### src/rtl/fetch_unit.sv
// Instruction-fetch stage: owns the PC and fetches one word at a time from
// instruction memory over a req/gnt + rvalid handshake. It holds that word
// for decode and applies the next-PC rule when decode consumes it.
module fetch_unit #(
  parameter logic [31:0] RESET_PC = 32'h0000_0000
) (
  input  logic        clk,
  input  logic        rst,
  output logic        imem_req,
  output logic [31:0] imem_addr,
  input  logic        imem_gnt,
  input  logic        imem_rvalid,
  input  logic [31:0] imem_rdata,
  output logic [31:0] instr,
  output logic        instr_valid,
  input  logic        instr_ready,
  output logic [31:0] pc_out,
  output logic [31:0] pc_plus4,
  input  logic        branch_taken,
  input  logic        jump,
  input  logic [31:0] sign_imm
);

  // A misaligned reset value is forced onto a word boundary, so every PC is aligned.
  localparam logic [31:0] RESET_PC_ALIGNED = {RESET_PC[31:2], 2'b00};

  typedef enum logic [1:0] {
    FETCH = 2'd0,
    WAIT  = 2'd1,
    HAVE  = 2'd2
  } state_t;

  state_t      state_q, state_d;
  logic [31:0] pc_q, pc_d;
  logic [31:0] instr_q, instr_d;
  logic [31:0] next_pc;
  logic [31:0] branch_offset;
  logic        fetch_req;

  assign pc_out        = pc_q;
  assign pc_plus4      = pc_q + 32'd4;
  assign imem_addr     = pc_q;
  assign instr         = instr_q;
  assign instr_valid   = (state_q == HAVE);
  assign branch_offset = sign_imm << 2;
  // The request is held low while reset is asserted, even though the state is already FETCH.
  assign imem_req      = fetch_req & ~rst;

  // Next-PC selection for the held instruction: jump wins over branch, branch wins over sequential.
  always_comb begin
    next_pc = pc_plus4;
    if (jump) begin
      next_pc = {pc_plus4[31:28], instr_q[25:0], 2'b00};
    end else if (branch_taken) begin
      next_pc = pc_plus4 + branch_offset;
    end
  end

  // FSM next-state logic. Memory responses are accepted only in WAIT, so a stale rvalid is discarded.
  always_comb begin
    state_d   = state_q;
    pc_d      = pc_q;
    instr_d   = instr_q;
    fetch_req = 1'b0;
    case (state_q)
      FETCH: begin
        fetch_req = 1'b1;
        if (imem_gnt) begin
          state_d = WAIT;
        end
      end
      WAIT: begin
        if (imem_rvalid) begin
          instr_d = imem_rdata;
          state_d = HAVE;
        end
      end
      HAVE: begin
        if (instr_ready) begin
          pc_d    = next_pc;
          state_d = FETCH;
        end
      end
      default: begin
        state_d = FETCH;
      end
    endcase
  end

  // State, PC and held-instruction registers, with asynchronous reset.
  always_ff @(posedge clk or posedge rst) begin
    if (rst) begin
      state_q <= FETCH;
      pc_q    <= RESET_PC_ALIGNED;
      instr_q <= 32'h0000_0000;
    end else begin
      state_q <= state_d;
      pc_q    <= pc_d;
      instr_q <= instr_d;
    end
  end

endmodule

### config.mk
export PLATFORM = ihp-sg13g2
export DESIGN_NAME = fetch_unit
export DESIGN_NICKNAME = d
export VERILOG_FILES = /design/src/rtl/fetch_unit.sv
export SDC_FILE = /design/constraint.sdc
export NUM_CORES = 1
export LEC_CHECK = 0
export ABC_AREA = 0
export BUFFER_PORTS_ARGS = -buffer_cell sg13g2_buf_4
export CAP_MARGIN = 10
export CORE_MARGIN = 24
export CORE_UTILIZATION = 30
export DETAILED_ROUTE_END_ITERATION = 8
export PLACE_DENSITY = 0.52
export SYNTH_ARGS = -nofsm -noshare
export SYNTH_HDL_FRONTEND = slang
export SYNTH_SLANG_ARGS = --single-unit
### constraint.sdc
create_clock -name clk -period 6.2 [get_ports clk]
set_input_delay 0.31 -clock clk [delete_from_list [all_inputs] [get_ports clk]]
set_output_delay 0.31 -clock clk [all_outputs]
set_load 0.005 [all_outputs]
* After elaboration in Yosys (flattened, before gate mapping) *
Cells that the tools add are included.

storage, ports and cells
  logic and storage cells = 23
  register bits = 66

cells by class
  eq/ne operators = 5
  $add $sub $neg = 2
  bitwise logic cells = 2
  reduce and logical (&&, ||, !) cells = 4
  mux-type cells = 7

operators by type and width
  operator               number
  $mux 32                2
  $add 32x3->32 const B  1
  $add 32x32->32         1
  $mux 2                 3
  $pmux 2 s3             1
  $ne 2x2->1 const B     2
  $reduce_and 2->1       2
  $reduce_and 3->1       1
  $eq 2x1->1 const B     1
  $eq 2x2->1 const B     1
  $logic_not 2->1        1
  $ne 2x1->1 const B     1
  $and 1x1->1            1
  $mux 1                 1
  $not 1->1              1

* Depth between registers and ports, before layout *
Gate-level depths: netlist (run 1).

  depth after elaboration = 4
  mapped depth = 30
  gate-level depth less buffers = 24

* Least setup slack after synthesis (run 1) *
No wires, ideal clock.

  path type = register -> register
  start point = register pc_q[3] (netlist: imem_addr[3])
  end point = register pc_q[31] (netlist: imem_addr[31])
  library setup time = 0.128 ns
  arrival = 3.292 ns
  path slack = 2.780 ns
  required time = 6.072 ns
  stages on the path, launching flop included = 28
  cells stage by stage = dfrbpq_1 > buf_16 > and4_1 > buf_8 > and4_1 > buf_2 > and4_1 > buf_2 > and3_2 > buf_2 > nand2_1 > xnor2_1 > nand2_1 > nand4_1 > a21o_1 > and3_1 > o21ai_1 > a21oi_2 > a21o_1 > a221oi_1 > and3_2 > o21ai_1 > a22oi_1 > a21o_1 > and3_1 > o21ai_1 > xor2_1 > o21ai_1

between the ends
  cells in the longest elaborated chain, start to end = 4

ends and longest elaborated chain
  what                      RTL line  RTL
  start: declaration        34        logic [31:0] pc_q, pc_d;
  start signal: assignment  98        pc_q <= pc_d;
  $add 32x3->32             41        assign pc_plus4 = pc_q + 32'd4;
  via pc_plus4[23]          18        output logic [31:0] pc_plus4,
  $add 32x32->32            55        next_pc = pc_plus4 + branch_offset;
  $mux 32                   54        end else if (branch_taken) begin
  $mux 32                   52        if (jump) begin

The timed path passes the listed nets, and every way through them passes these cells.
A chain may end at the register's enable or synchronous reset.

* Worst setup path in the final report (run 1) *
  start point = register pc_q[2] (netlist: imem_addr[2])
  end point = register pc_q[23] (netlist: imem_addr[23])

between the ends
  cells in the longest elaborated chain, start to end = 4

ends and longest elaborated chain
  what             RTL line
  $add 32x3->32 *  41
  $add 32x32->32   55
  $mux 32 *        54
  $mux 32 *        52

Mark *: on every way between the ends. The rest lies on a longest branch, timed or not.

==> metrics.md, run 1 <==
| Metric | Value |
|---|---|
| Run status | complete, but fails checks |
| Failing checks | max-fanout violations |
| CORE AREA | 36380 um2 |
| Number of ports placed on the die boundary | approximately 200 |
| Global route total overflow | 0 |
| Share of cells above drive strength 1 | 20.80% |
| CTS clock-pin slew for the worst setup and hold paths | 0.03 ns |
| Finish-stage setup viols | 0 |
| First-pass iteration count of the detailed router | 4 |
| Post_cts resized | 0 |
| Count of cell instances traversed by the critical path | 23 |
| Most common library cell in the layout ignoring fill and taps | sg13g2_buf_4 |
| Setup repair after global routing missed its margin | false |
| Routed wire length on Metal3 | 15.54 mm |
| X dimension of the die | roughly 240 um |
| Slowest cell delay on critical path | 0.41 ns |
| Post-CTS Setup Bufs | 0 |
| Routability-driven placement congestion ratio | about 0.56 |
| CP most frequent cell | sg13g2_a221oi_1 |
| Initial antenna violation count | 0 |
| Mean Syn Cell Area | 12.64 um2 |
| Area taken by multi-input logic gates | ~6700 um2 |
| Residual DRC | 0 |
| Number of buffers inserted by port buffering | roughly 190 |
| Maximum ir drop on the vdd rail | roughly 3.9 mV |
| Filler Cells Inserted | 2390 |
| Worst Tran Pin Value | between 0.4 and 0.5 ns |
| Gate family responsible for the most delay along the worst path | compound AO/OA/AOI/OAI gates |
| Area growth syn-to-layout | 27.67% |
| Synthesized area | 11150 um2 |
| CTS H-Tree Depth | 4 |
| Number of global-route vias before repair | 6558 |
| Final clock period utilization by the worst path | 70.01% |
| Die Outline Area | about 58000 um2 |
| Arrival @ worst endpoint | 4.52 ns |
| Final hold slack | 0.1720 ns |
| Final critical path time including I/O delays and setup | 4.341 ns |
| Taps Inserted | 0 |
| Main area contributors after synthesis | sg13g2_dfrbpq_1 (28%), sg13g2_o21ai_1 (8.1%), sg13g2_xnor2_1 (7.3%), sg13g2_buf_1 (6.2%), sg13g2_nand2_1 (6.1%) |
| DP HPWL | 26.18 mm |
| Critical-path top delay cell | sg13g2_a221oi_1 |
| Number of buffers inserted during clock tree synthesis | 17 |
| Vias per cell | 6.158 |
| Wire length on Metal2 | 15.67 mm |
| Kind of launch point of the worst setup path | flip-flop |
| Latest clock arrival within the worst-skew pair | 0.30 ns |
| Number of DRC violations after detailed-routing iteration 0 | between 300 and 400 |
| Final core utilization | 39.12% |
| Total power density per cell area | just over 200 nW/um2 |
| Total length of routed Metal4 wires | 357 um |
| Cell count of the worst reg-to-reg path | 23 |
| Wire length of the first global-routing pass | approximately 47 mm |
| Yosys warns | 1 |
| CTS hold repair buffers | 0 |
| Buffer type at the clock tree root | sg13g2_buf_8 |
| Portion of synthesized cell area occupied by the leading cell type | between 20% and 30% |
| Pins Over Slew Limit | 0 |
| Worst hold path class | in -> reg |
| Critical Path RT | around 6.4 ns |
| Clock sink count | 64 |
| Top_reg_cell synth | sg13g2_dfrbpq_1 |
| Final antenna-violating net count | 0 |
| Fmax | 230.4 MHz |
| Die Height | 240.8 um |
| Synthesized instance count | 882 |
| Number of register bits inferred by synthesis | 64 |
| Sum of negative setup slack | 0 ns |
| Max Buffers Root-to-Sink | 2 |
| Count of cells along the worst hold path | 2 |
| Global routing usage summed across all routing layers | 7.095% |
| Largest area contributor in the netlist | sg13g2_dfrbpq_1 |
| Aggregate routed wire length | 31.57 mm |
| Via count | 6484 |
| ANT cells | 0 |
| Initial Util | between 30% and 40% |
| Buffers and inverters on the worst path | 0 |
| Rel. slew slack | 80.08% |
| Total number of nets in the final design | 1126 |
| Ordered list of cells on the worst path | and4_1, nand3_1, nor2_2, xnor2_1, a221oi_1, o21ai_1, o21ai_1, a221oi_1, o21ai_1, a221oi_1, a221oi_1, a221oi_1, a221oi_1, a221oi_1, and2_2, or2_1, o21ai_1, a221oi_1, xnor2_1, nor2_1, xor2_1, or4_1, nand4_1 |
| Average wire per standard cell | 29.98 um |
| Number of hold-slack violations in the final timing report | 0 |
| Pins over their fanout limit | 1 |
| Number of placement rows | 50 |
| Sequential cell area fraction in the yosys report | 28.13% |
| Total leakage power | 1470 nW |
| TritonCTS clock tree | built |
| Biggest fanout along the worst timing path | 8 |
| Count of maximum capacitance violations | 0 |
| Endpoint kind of the worst setup timing path | flip-flop |
| Most frequent cells in the layout | sg13g2_buf_4 (192), sg13g2_o21ai_1 (100), sg13g2_nand2_1 (93), sg13g2_buf_1 (74), sg13g2_nor2_1 (73) |
| Largest net degree at the start of global routing | 17 |
| Critical path type | reg -> reg |
| Final setup skew | ~0.0066 ns |
| Area of all sequential standard cells | 3135 um2 |
| Unique masters post-synth | 37 |
==> logic make-up (layout without fill, tap and decap cells) <==
logic type,after synthesis,after routing,synth area share [%]
AO/OA/AOI/OAI,237,237,21.25
XOR/XNOR,72,72,9.378
buffers and inverters,162,328,11.41
flip-flops,64,64,28.13
multiplexers,37,37,6.024
other,1,6,0.06512
AND/OR/NAND/NOR,309,309,23.74
==> stage by stage <==
| stage | instances | power, mW | worst slack (ns) | area (um2) |
|---|---|---|---|---|
| after floorplan | 887 | 1.745 | 2.780 | 11180 |
| after global placement | 1036 | 2.395 | 1.842 | 13480 |
| after detailed placement | 1036 | 2.403 | 1.855 | 13480 |
| after CTS | 1053 | 2.960 | 1.844 | 14230 |
| after global routing | 1053 | 3.125 | 1.470 | 14230 |
| final | 1053 | 2.920 | 1.859 | 14230 |
==> registers in the layout, indices dropped and copies added, names as in the netlist <==
| name | count |
|---|---|
| imem_addr | 30 |
| instr | 32 |
| state_q | 2 |
==> worst paths after layout <==
check / startpoint / end / slack, ns
setup / recovery: imem_addr[2] / imem_addr[23] / 1.86
hold / removal: instr_ready / state_q[1] / 0.17
setup reg to reg: imem_addr[2] / imem_addr[23] / 1.86
hold reg to reg: state_q[1] / state_q[0] / 0.28
max in group asynchronous: rst / imem_addr[13] / 5.11
min in group asynchronous: rst / state_q[1] / 0.33
==> final cells by class <==
class,instances,area share (%)
flip-flops and latches,64,22.03
repair buffers,266,23.36
multi-input cells,655,47.30
inverters,45,1.734
tie cells,6,0.3060
clock buffers,17,5.266
==> report_power, final <==
part | switching (mW) | internal, mW
clock | 0.157 | 0.386
sequential | 0.154 | 0.835
combinational | 0.654 | 0.733
==> worst register-to-register path, stage by stage (launching register included) <==
cell and delay, ns:
sg13g2_dfrbpq_1 0.26, sg13g2_and4_1 0.32, sg13g2_nand3_1 0.31, sg13g2_nor2_2 0.24
sg13g2_xnor2_1 0.17, sg13g2_a221oi_1 0.11, sg13g2_o21ai_1 0.08, sg13g2_o21ai_1 0.09
sg13g2_a221oi_1 0.41, sg13g2_o21ai_1 0.22, sg13g2_a221oi_1 0.32, sg13g2_a221oi_1 0.14
sg13g2_a221oi_1 0.34, sg13g2_a221oi_1 0.12, sg13g2_a221oi_1 0.13, sg13g2_and2_2 0.17
sg13g2_or2_1 0.08, sg13g2_o21ai_1 0.05, sg13g2_a221oi_1 0.16, sg13g2_xnor2_1 0.12
sg13g2_nor2_1 0.06, sg13g2_xor2_1 0.12, sg13g2_or4_1 0.17, sg13g2_nand4_1 0.04
==> synthesized netlist by cell type (2+ instances only) <==
library cell / number
sg13g2_o21ai_1: 100
sg13g2_buf_1: 95
sg13g2_nand2_1: 93
sg13g2_nor2_1: 73
sg13g2_a21oi_1: 70
sg13g2_dfrbpq_1: 64
sg13g2_xnor2_1: 56
sg13g2_inv_1: 44
sg13g2_mux2_1: 37
sg13g2_a22oi_1: 34
sg13g2_nand3_1: 27
sg13g2_nor3_1: 22
sg13g2_a221oi_1: 20
sg13g2_xor2_1: 16
sg13g2_and2_1: 15
sg13g2_or2_1: 15
sg13g2_a21o_1: 12
sg13g2_buf_2: 11
sg13g2_nand2b_1: 11
sg13g2_nand4_1: 10
sg13g2_and3_1: 8
sg13g2_nor4_1: 8
sg13g2_and4_1: 6
sg13g2_buf_4: 5
sg13g2_buf_8: 5
sg13g2_nor2b_1: 5
sg13g2_or3_1: 5
sg13g2_nor2_2: 3
sg13g2_and3_2: 2
sg13g2_nand2_2: 2
sg13g2_nand3b_1: 2
==> layer usage <==
| metal | GRT usage, % | vias up | part of all wire (%) |
|---|---|---|---|
| Metal5 | 0 | - | 0 |
| Metal4 | 0 | 0 | 1.1 |
| Metal3 | 12.53 | 85 | 49 |
| Metal2 | 16.18 | 3023 | 50 |
| Metal1 | - | 3376 | - |
No activity file was read; power rests on OpenSTA's default activity.
==> inputs of run 2 (changes only) <==
--- a/config.mk
+++ b/config.mk
@@ -11,7 +11,7 @@
 export CORE_MARGIN = 24
 export CORE_UTILIZATION = 30
 export DETAILED_ROUTE_END_ITERATION = 8
-export PLACE_DENSITY = 0.52
+export PLACE_DENSITY = 0.54
 export SYNTH_ARGS = -nofsm -noshare
 export SYNTH_HDL_FRONTEND = slang
 export SYNTH_SLANG_ARGS = --single-unit
==> constraint.sdc (replaced) <==
create_clock -name clk -period 3.8 [get_ports clk]
set_input_delay 0.19 -clock clk [delete_from_list [all_inputs] [get_ports clk]]
set_output_delay 0.19 -clock clk [all_outputs]
set_load 0.005 [all_outputs]
==> run 2 against run 1 <==
  * The flow still finishes with violations (max-fanout violations)
  * Register-to-register slack worse by 1.7 ns
  * Non-clock buffer count rose by 65
  * Hold slack worse by 0.12 ns
  * Clock skew grew 0.0032 ns
  * Sequential power increased by 63%
  * Die area stayed put
  * Largest cell class unchanged
==> metrics.md, run 2 (same netlist as run 1, synthesis figures left out) <==
| Metric | Value |
|---|---|
| Arrival @ worst endpoint | 3.76 ns |
| CP most frequent cell | sg13g2_o21ai_1 |
| Final setup skew | 0.009783 ns |
| Vias per cell | approximately 5.9 |
| Taps Inserted | 0 |
| Area growth syn-to-layout | 33.06% |
| Sum of negative setup slack | 0 ns |
| RR Endpoint | imem_addr[31] |
| FF-to-FF Start | imem_addr[3] |
| Clock sink count | 64 |
| Total design power | 4.889 mW |
| Share of cells above drive strength 1 | approximately 22% |
| Total power density per cell area | 329.7 nW/um2 |
| Critical path type | reg -> reg |
| Largest net degree at the start of global routing | 17 |
| Residual DRC | 0 |
| Wire length of the first global-routing pass | 47.74 mm |
| Filler Cells Inserted | 2372 |
| Number of flip-flops in the largest register | 32 |
| Number of DRC violations after detailed-routing iteration 0 | 415 |
| Worst hold path class | in -> reg |
| Layout Cell Area excl Fill | 14830 um2 |
| Finish-stage setup viols | 0 |
| DP HPWL | between 20 and 30 mm |
| Initial Util | 30.64% |
| CORE AREA | 36380 um2 |
| Die Height | 240.8 um |
| Final clock period utilization by the worst path | 94.61% |
| Worst Tran Pin Value | 0.2966 ns |
| Average wire per standard cell | 28.42 um |
| Run status | complete, but fails checks |
| Routability-driven placement congestion ratio | 0.5594 |
| Die Outline Area | approximately 58000 um2 |
| Setup crit end | imem_addr[31] |
| Most frequent cells in the layout | sg13g2_buf_4 (194), sg13g2_buf_1 (123), sg13g2_o21ai_1 (100), sg13g2_nand2_1 (93), sg13g2_nor2_1 (73) |
| Maximum ir drop on the vdd rail | between 4 and 5 mV |
| Critical Path RT | 3.97 ns |
| Pins Over Slew Limit | 0 |
| First-pass iteration count of the detailed router | 4 |
| CTS clock-pin slew for the worst setup and hold paths | 0.03 ns |
| Global route total overflow | 0 |
| ANT cells | 0 |
| Number of global-route vias before repair | 6824 |
| Buffer type at the clock tree root | sg13g2_buf_8 |
| Number of hold-slack violations in the final timing report | 0 |
| Number of placement rows | 50 |
| Critical Path Source | imem_addr[3] |
| Most common library cell in the layout ignoring fill and taps | sg13g2_buf_4 |
| Aggregate routed wire length | 31.77 mm |
| Max Buffers Root-to-Sink | 2 |
| Number of buffers inserted by port buffering | 192 |
| Global routing usage summed across all routing layers | 7.207% |
| Pins over their fanout limit | 1 |
| Setup slack after placement | 0.07230 ns |
| Number of ports placed on the die boundary | around 200 |
| Via count | 6615 |
| Slowest cell delay on critical path | 0.20 ns |
| Instance area after placement | between 10000 and 15000 um2 |
| Biggest fanout along the worst timing path | 6 |
| CTS H-Tree Depth | 4 |
| Final setup slack of the worst path | 0.2047 ns |
| Number of buffers inserted during clock tree synthesis | 17 |
| Final antenna-violating net count | 0 |
| CTS hold repair buffers | 0 |
| Total leakage power | 1437 nW |
| Failing checks | max-fanout violations |
| Latest clock arrival within the worst-skew pair | ~0.3 ns |
| Endpoint kind of the worst setup timing path | flip-flop |
| Rel. slew slack | 88.17% |
| Final critical path time including I/O delays and setup | roughly 3.6 ns |
| Initial antenna violation count | 0 |
| Kind of launch point of the worst setup path | flip-flop |
| Cell count of the worst reg-to-reg path | 28 |
| X dimension of the die | 240.8 um |
| Setup repair after global routing missed its margin | true |
| Count of maximum capacitance violations | 0 |
| Total number of nets in the final design | 1191 |
| Worst reg2reg setup slack | 0.20 ns |
| TritonCTS clock tree | built |
| Critical-path top delay cell | sg13g2_and3_2 |
| Fmax | 278.1 MHz |
[run 2: where the power goes]
group          total, mW  switching [mW]  internal, mW
sequential          1.61           0.245          1.37
clock              0.887           0.256         0.629
combinational       2.39            1.10          1.29
[run 2: final cells by class]
class	count	area (um2)	share of cell area, %
Clock buffer	17	749.3	5.053
Sequential cell	64	3146	21.21
Inverter	45	246.8	1.664
Timing Repair Buffer	331	3865	26.06
Tie cell	6	43.55	0.2936
Multi-Input combinational cell	655	6780	45.72
[run 2: per-stage QoR]
stage / hold slack (ns) / instances / utilization, %
global placement: 0.2821 / 1082 / 38.07
detailed placement: 0.2803 / 1082 / 38.07
floorplan: 0.2502 / 887 / -
global route: 0.01763 / 1118 / 40.77
finish: 0.05115 / 1118 / 40.77
CTS: 0.01088 / 1099 / 40.13
[run 2: repair_timing]
| action | in CTS | in global routing |
|---|---|---|
| resized for setup | 0 | 19 |
| setup endpoints to repair | 0 | 5 |
| setup buffers | 0 | 19 |
[run 2: worst max-delay path: cells and delay by family, from the launching register on]
| family | cells | cell delay (ns) |
|---|---|---|
| buffers and inverters | 5 | 0.52 |
| AO/OA/AOI/OAI | 18 | 2.03 |
| flip-flops | 1 | 0.19 |
| XOR/XNOR | 1 | 0.11 |
| AND/OR/NAND/NOR | 4 | 0.57 |
[run 2: how the worst min path moves through the flow]
stage,slack [ns],cells past startpoint,end,start
after detailed placement,0.28,1,state_q[0],state_q[1]
after floorplan,0.25,1,state_q[0],state_q[1]
after global routing,0.02,2,state_q[1],instr_ready
after global placement,0.28,1,state_q[0],state_q[1]
after CTS,0.01,2,state_q[1],instr_ready
final,0.05,2,state_q[1],instr_ready
[run 2: metal layers]
metal / vias to the layer above / wire [um] / part of all wire (%) / GRT usage [%]
Metal4: 2 / 489 / 1.5 / 0
Metal2: 3031 / 15550 / 49 / 16.23
Metal3: 85 / 15680 / 49 / 12.89
Metal1: 3497 / - / - / -
Metal5: - / 56 / 0.18 / 0
==> inputs of run 3 (changes only) <==
--- a/config.mk
+++ b/config.mk
@@ -5,13 +5,13 @@
 export SDC_FILE = /design/constraint.sdc
 export NUM_CORES = 1
 export LEC_CHECK = 0
-export ABC_AREA = 0
+export ABC_AREA = 1
 export BUFFER_PORTS_ARGS = -buffer_cell sg13g2_buf_4
 export CAP_MARGIN = 10
 export CORE_MARGIN = 24
 export CORE_UTILIZATION = 30
 export DETAILED_ROUTE_END_ITERATION = 8
-export PLACE_DENSITY = 0.54
+export PLACE_DENSITY = 0.56
 export SYNTH_ARGS = -nofsm -noshare
 export SYNTH_HDL_FRONTEND = slang
 export SYNTH_SLANG_ARGS = --single-unit
==> run 3 against run 2 <==
  * The flow still finishes with violations (max-fanout violations)
  * Flip-flop and latch count is the same
  * Register-to-register slack better by 0.19 ns
  * Cell count is 18% lower
  * Wire length fell by 24%
  * Clock-buffer cell count is the same
  * Combinational power shrank 15%
  * Total power down 8.7%
  * Cell area fell by 17%
  * Maximum frequency is 5.7% higher
  * Via count fell by 27%
  * Core utilization increased by 2.5 points
  * Synthesized area fell by 22%
==> metrics.md, run 3 <==
| Metric | Value |
|---|---|
| Total power density per cell area | 364.1 nW/um2 |
| DP HPWL | between 20 and 25 mm |
| CORE AREA | 28340 um2 |
| FF-to-FF Start | imem_addr[4] |
| Taps Inserted | 0 |
| Residual DRC | 0 |
| Count of maximum capacitance violations | 0 |
| Synthesized instance count | between 700 and 800 |
| Kind of launch point of the worst setup path | flip-flop |
| Final core utilization | 43.27% |
| Area growth syn-to-layout | 40.43% |
| Global route total overflow | 0 |
| CTS H-Tree Depth | 4 |
| Latest clock arrival within the worst-skew pair | 0.29 ns |
| Aggregate routed wire length | between 20 and 25 mm |
| Filler Cells Inserted | 1807 |
| Count of cells along the worst hold path | 3 |
| ANT cells | 0 |
| Hold_sp | imem_gnt |
| Yosys warns | 1 |
| First-pass iteration count of the detailed router | 4 |
| Clock sink count | 64 |
| Number of buffers inserted during clock tree synthesis | 17 |
| Endpoint kind of the worst setup timing path | flip-flop |
| Number of buffers inserted by port buffering | 192 |
| Number of register bits inferred by synthesis | 64 |
| Fmax | 294.1 MHz |
| Initial Util | 30.81% |
| Number of placement rows | 44 |
| Die Height | ~220 um |
| Number of DRC violations after detailed-routing iteration 0 | 180 |
| Ranking of synthesized cells by instance count | sg13g2_nand2_1 (143), sg13g2_inv_1 (103), sg13g2_dfrbpq_1 (64) |
| Sum of negative setup slack | 0 ns |
| Critical path type | reg -> reg |
| Rel. slew slack | 89.85% |
| Mean Syn Cell Area | 12.27 um2 |
| Total number of nets in the final design | 994 |
| Portion of synthesized cell area occupied by the leading cell type | 35.90% |
| Global routing usage summed across all routing layers | 6.726% |
| Final setup skew | 0.003277 ns |
| Number of global-route vias before repair | 5083 |
| Critical-path top delay cell | sg13g2_nand4_1 |
| Finish-stage setup viols | 0 |
| Number of hold-slack violations in the final timing report | 0 |
| Initial antenna violation count | 0 |
| Largest net degree at the start of global routing | 17 |
| Worst Tran Pin Value | approximately 0.25 ns |
| CTS clock-pin slew for the worst setup and hold paths | ~0.03 ns |
| Max Buffers Root-to-Sink | 2 |
| Maximum ir drop on the vdd rail | between 10 and 15 mV |
| Vias per cell | 5.274 |
| Arrival @ worst endpoint | 3.58 ns |
| Worst hold path class | in -> reg |
| Sequential cell area fraction in the yosys report | 35.90% |
| Slowest cell delay on critical path | 0.22 ns |
| Most frequent cell after synthesis | sg13g2_nand2_1 |
| Setup repair after global routing missed its margin | false |
| Pins over their fanout limit | 1 |
| Die Outline Area | 47790 um2 |
| Buffer type at the clock tree root | sg13g2_buf_8 |
| Pins Over Slew Limit | 0 |
| Cell count of the worst reg-to-reg path | 32 |
| Synthesized area | ~8700 um2 |
| Final clock period utilization by the worst path | 89.49% |
| Routability-driven placement congestion ratio | 0.5413 |
| Final critical path time including I/O delays and setup | 3.401 ns |
| Average wire per standard cell | between 20 and 30 um |
| Largest area contributor in the netlist | sg13g2_dfrbpq_1 |
| Worst reg2reg setup slack | around 0.40 ns |
| Number of flip-flops in the largest register | 32 |
| Share of cells above drive strength 1 | 26.06% |
| Biggest fanout along the worst timing path | 5 |
| Final antenna-violating net count | 0 |
| Top_reg_cell synth | sg13g2_dfrbpq_1 |
| X dimension of the die | 218.6 um |
| Unique masters post-synth | 31 |
| Most frequent cells in the layout | sg13g2_buf_4 (193), sg13g2_nand2_1 (142), sg13g2_inv_1 (103), sg13g2_dfrbpq_1 (63), sg13g2_o21ai_1 (62) |
| Wire length of the first global-routing pass | 35.78 mm |
| Via count | 4857 |
| Run status | complete, but fails checks |
| Number of ports placed on the die boundary | 201 |
| Main area contributors after synthesis | sg13g2_dfrbpq_1 (36%), sg13g2_nand2_1 (12%), sg13g2_o21ai_1 (6.4%), sg13g2_inv_1 (6.4%), sg13g2_mux2_1 (5.6%) |
| Most common library cell in the layout ignoring fill and taps | sg13g2_buf_4 |
| TritonCTS clock tree | built |
| Critical Path RT | just under 4 ns |
| Failing checks | max-fanout violations |
| Total leakage power | 1089 nW |
| Critical Path Source | imem_addr[4] |
run 3: cell families (layout without fill, tap and decap cells):
logic type                count (synthesis)  count (layout)  synth area share, %
and+or+nand+nor                         304             304                28.57
buffers and inverters                   162             366                11.53
AOI/OAI and AO/OA                       124             124                13.32
DFF                                      64              64                35.90
xor gates and xnor gates                 30              30                4.987
muxes                                    27              27                5.610
other                                     1               6              0.08311
run 3: path summary, 6_finish.rpt:
check                                end
max                        imem_addr[31]
min                           state_q[0]
max reg2reg                imem_addr[31]
min reg2reg                    instr[30]
max in group asynchronous   imem_addr[7]
min in group asynchronous     state_q[1]
run 3: worst max-delay path, delay by kind of cell, from the launching register on:
kind,cells,cell delay (ns)
DFF,1,0.21
xor gates and xnor gates,1,0.15
and+or+nand+nor,30,2.83
buffers and inverters,1,0.10
run 3: power by group:
| group | switching [mW] | total [mW] | internal (mW) |
|---|---|---|---|
| clock | 0.246 | 0.875 | 0.629 |
| combinational | 0.922 | 2.02 | 1.10 |
| sequential | 0.208 | 1.57 | 1.36 |
run 3: through the flow:
step | instances | setup slack, ns | area (um2) | hold slack [ns] | power, mW
after floorplan | 717 | 0.7220 | 8769 | 0.2842 | 2.583
after global placement | 889 | 0.2556 | 11390 | 0.2996 | 3.622
after detailed placement | 889 | 0.1935 | 11390 | 0.3113 | 3.630
after CTS | 906 | 0.1811 | 12140 | 0.04772 | 4.526
after global routing | 921 | 0.01395 | 12260 | 0.04755 | 4.780
final | 921 | 0.3994 | 12260 | 0.07052 | 4.465
run 3: what timing repair did:
action                                  CTS  global route
hold buffers                              0             0
endpoints found under the setup margin    0             6
gates resized for setup                   0             2
setup buffers                             0            15
endpoints found under the hold margin     0             0
run 3: metal layers:
metal | track usage (%) | vias to the layer above | wire (um)
Metal3 | 10.85 | 35 | 10600
Metal1 | - | 2683 | -
Metal5 | 0 | - | 5
Metal2 | 16.66 | 2137 | 13330
Metal4 | 0 | 2 | 93
run 3: area by class of cell:
cell class	instances	area (um2)	area share (%)
tie	6	43.55	0.3551
clock buffer	17	749.3	6.110
multi-input combinational	485	4587	37.40
inverter	104	567.9	4.631
sequential	64	3137	25.58
timing repair buffer	245	3179	25.92
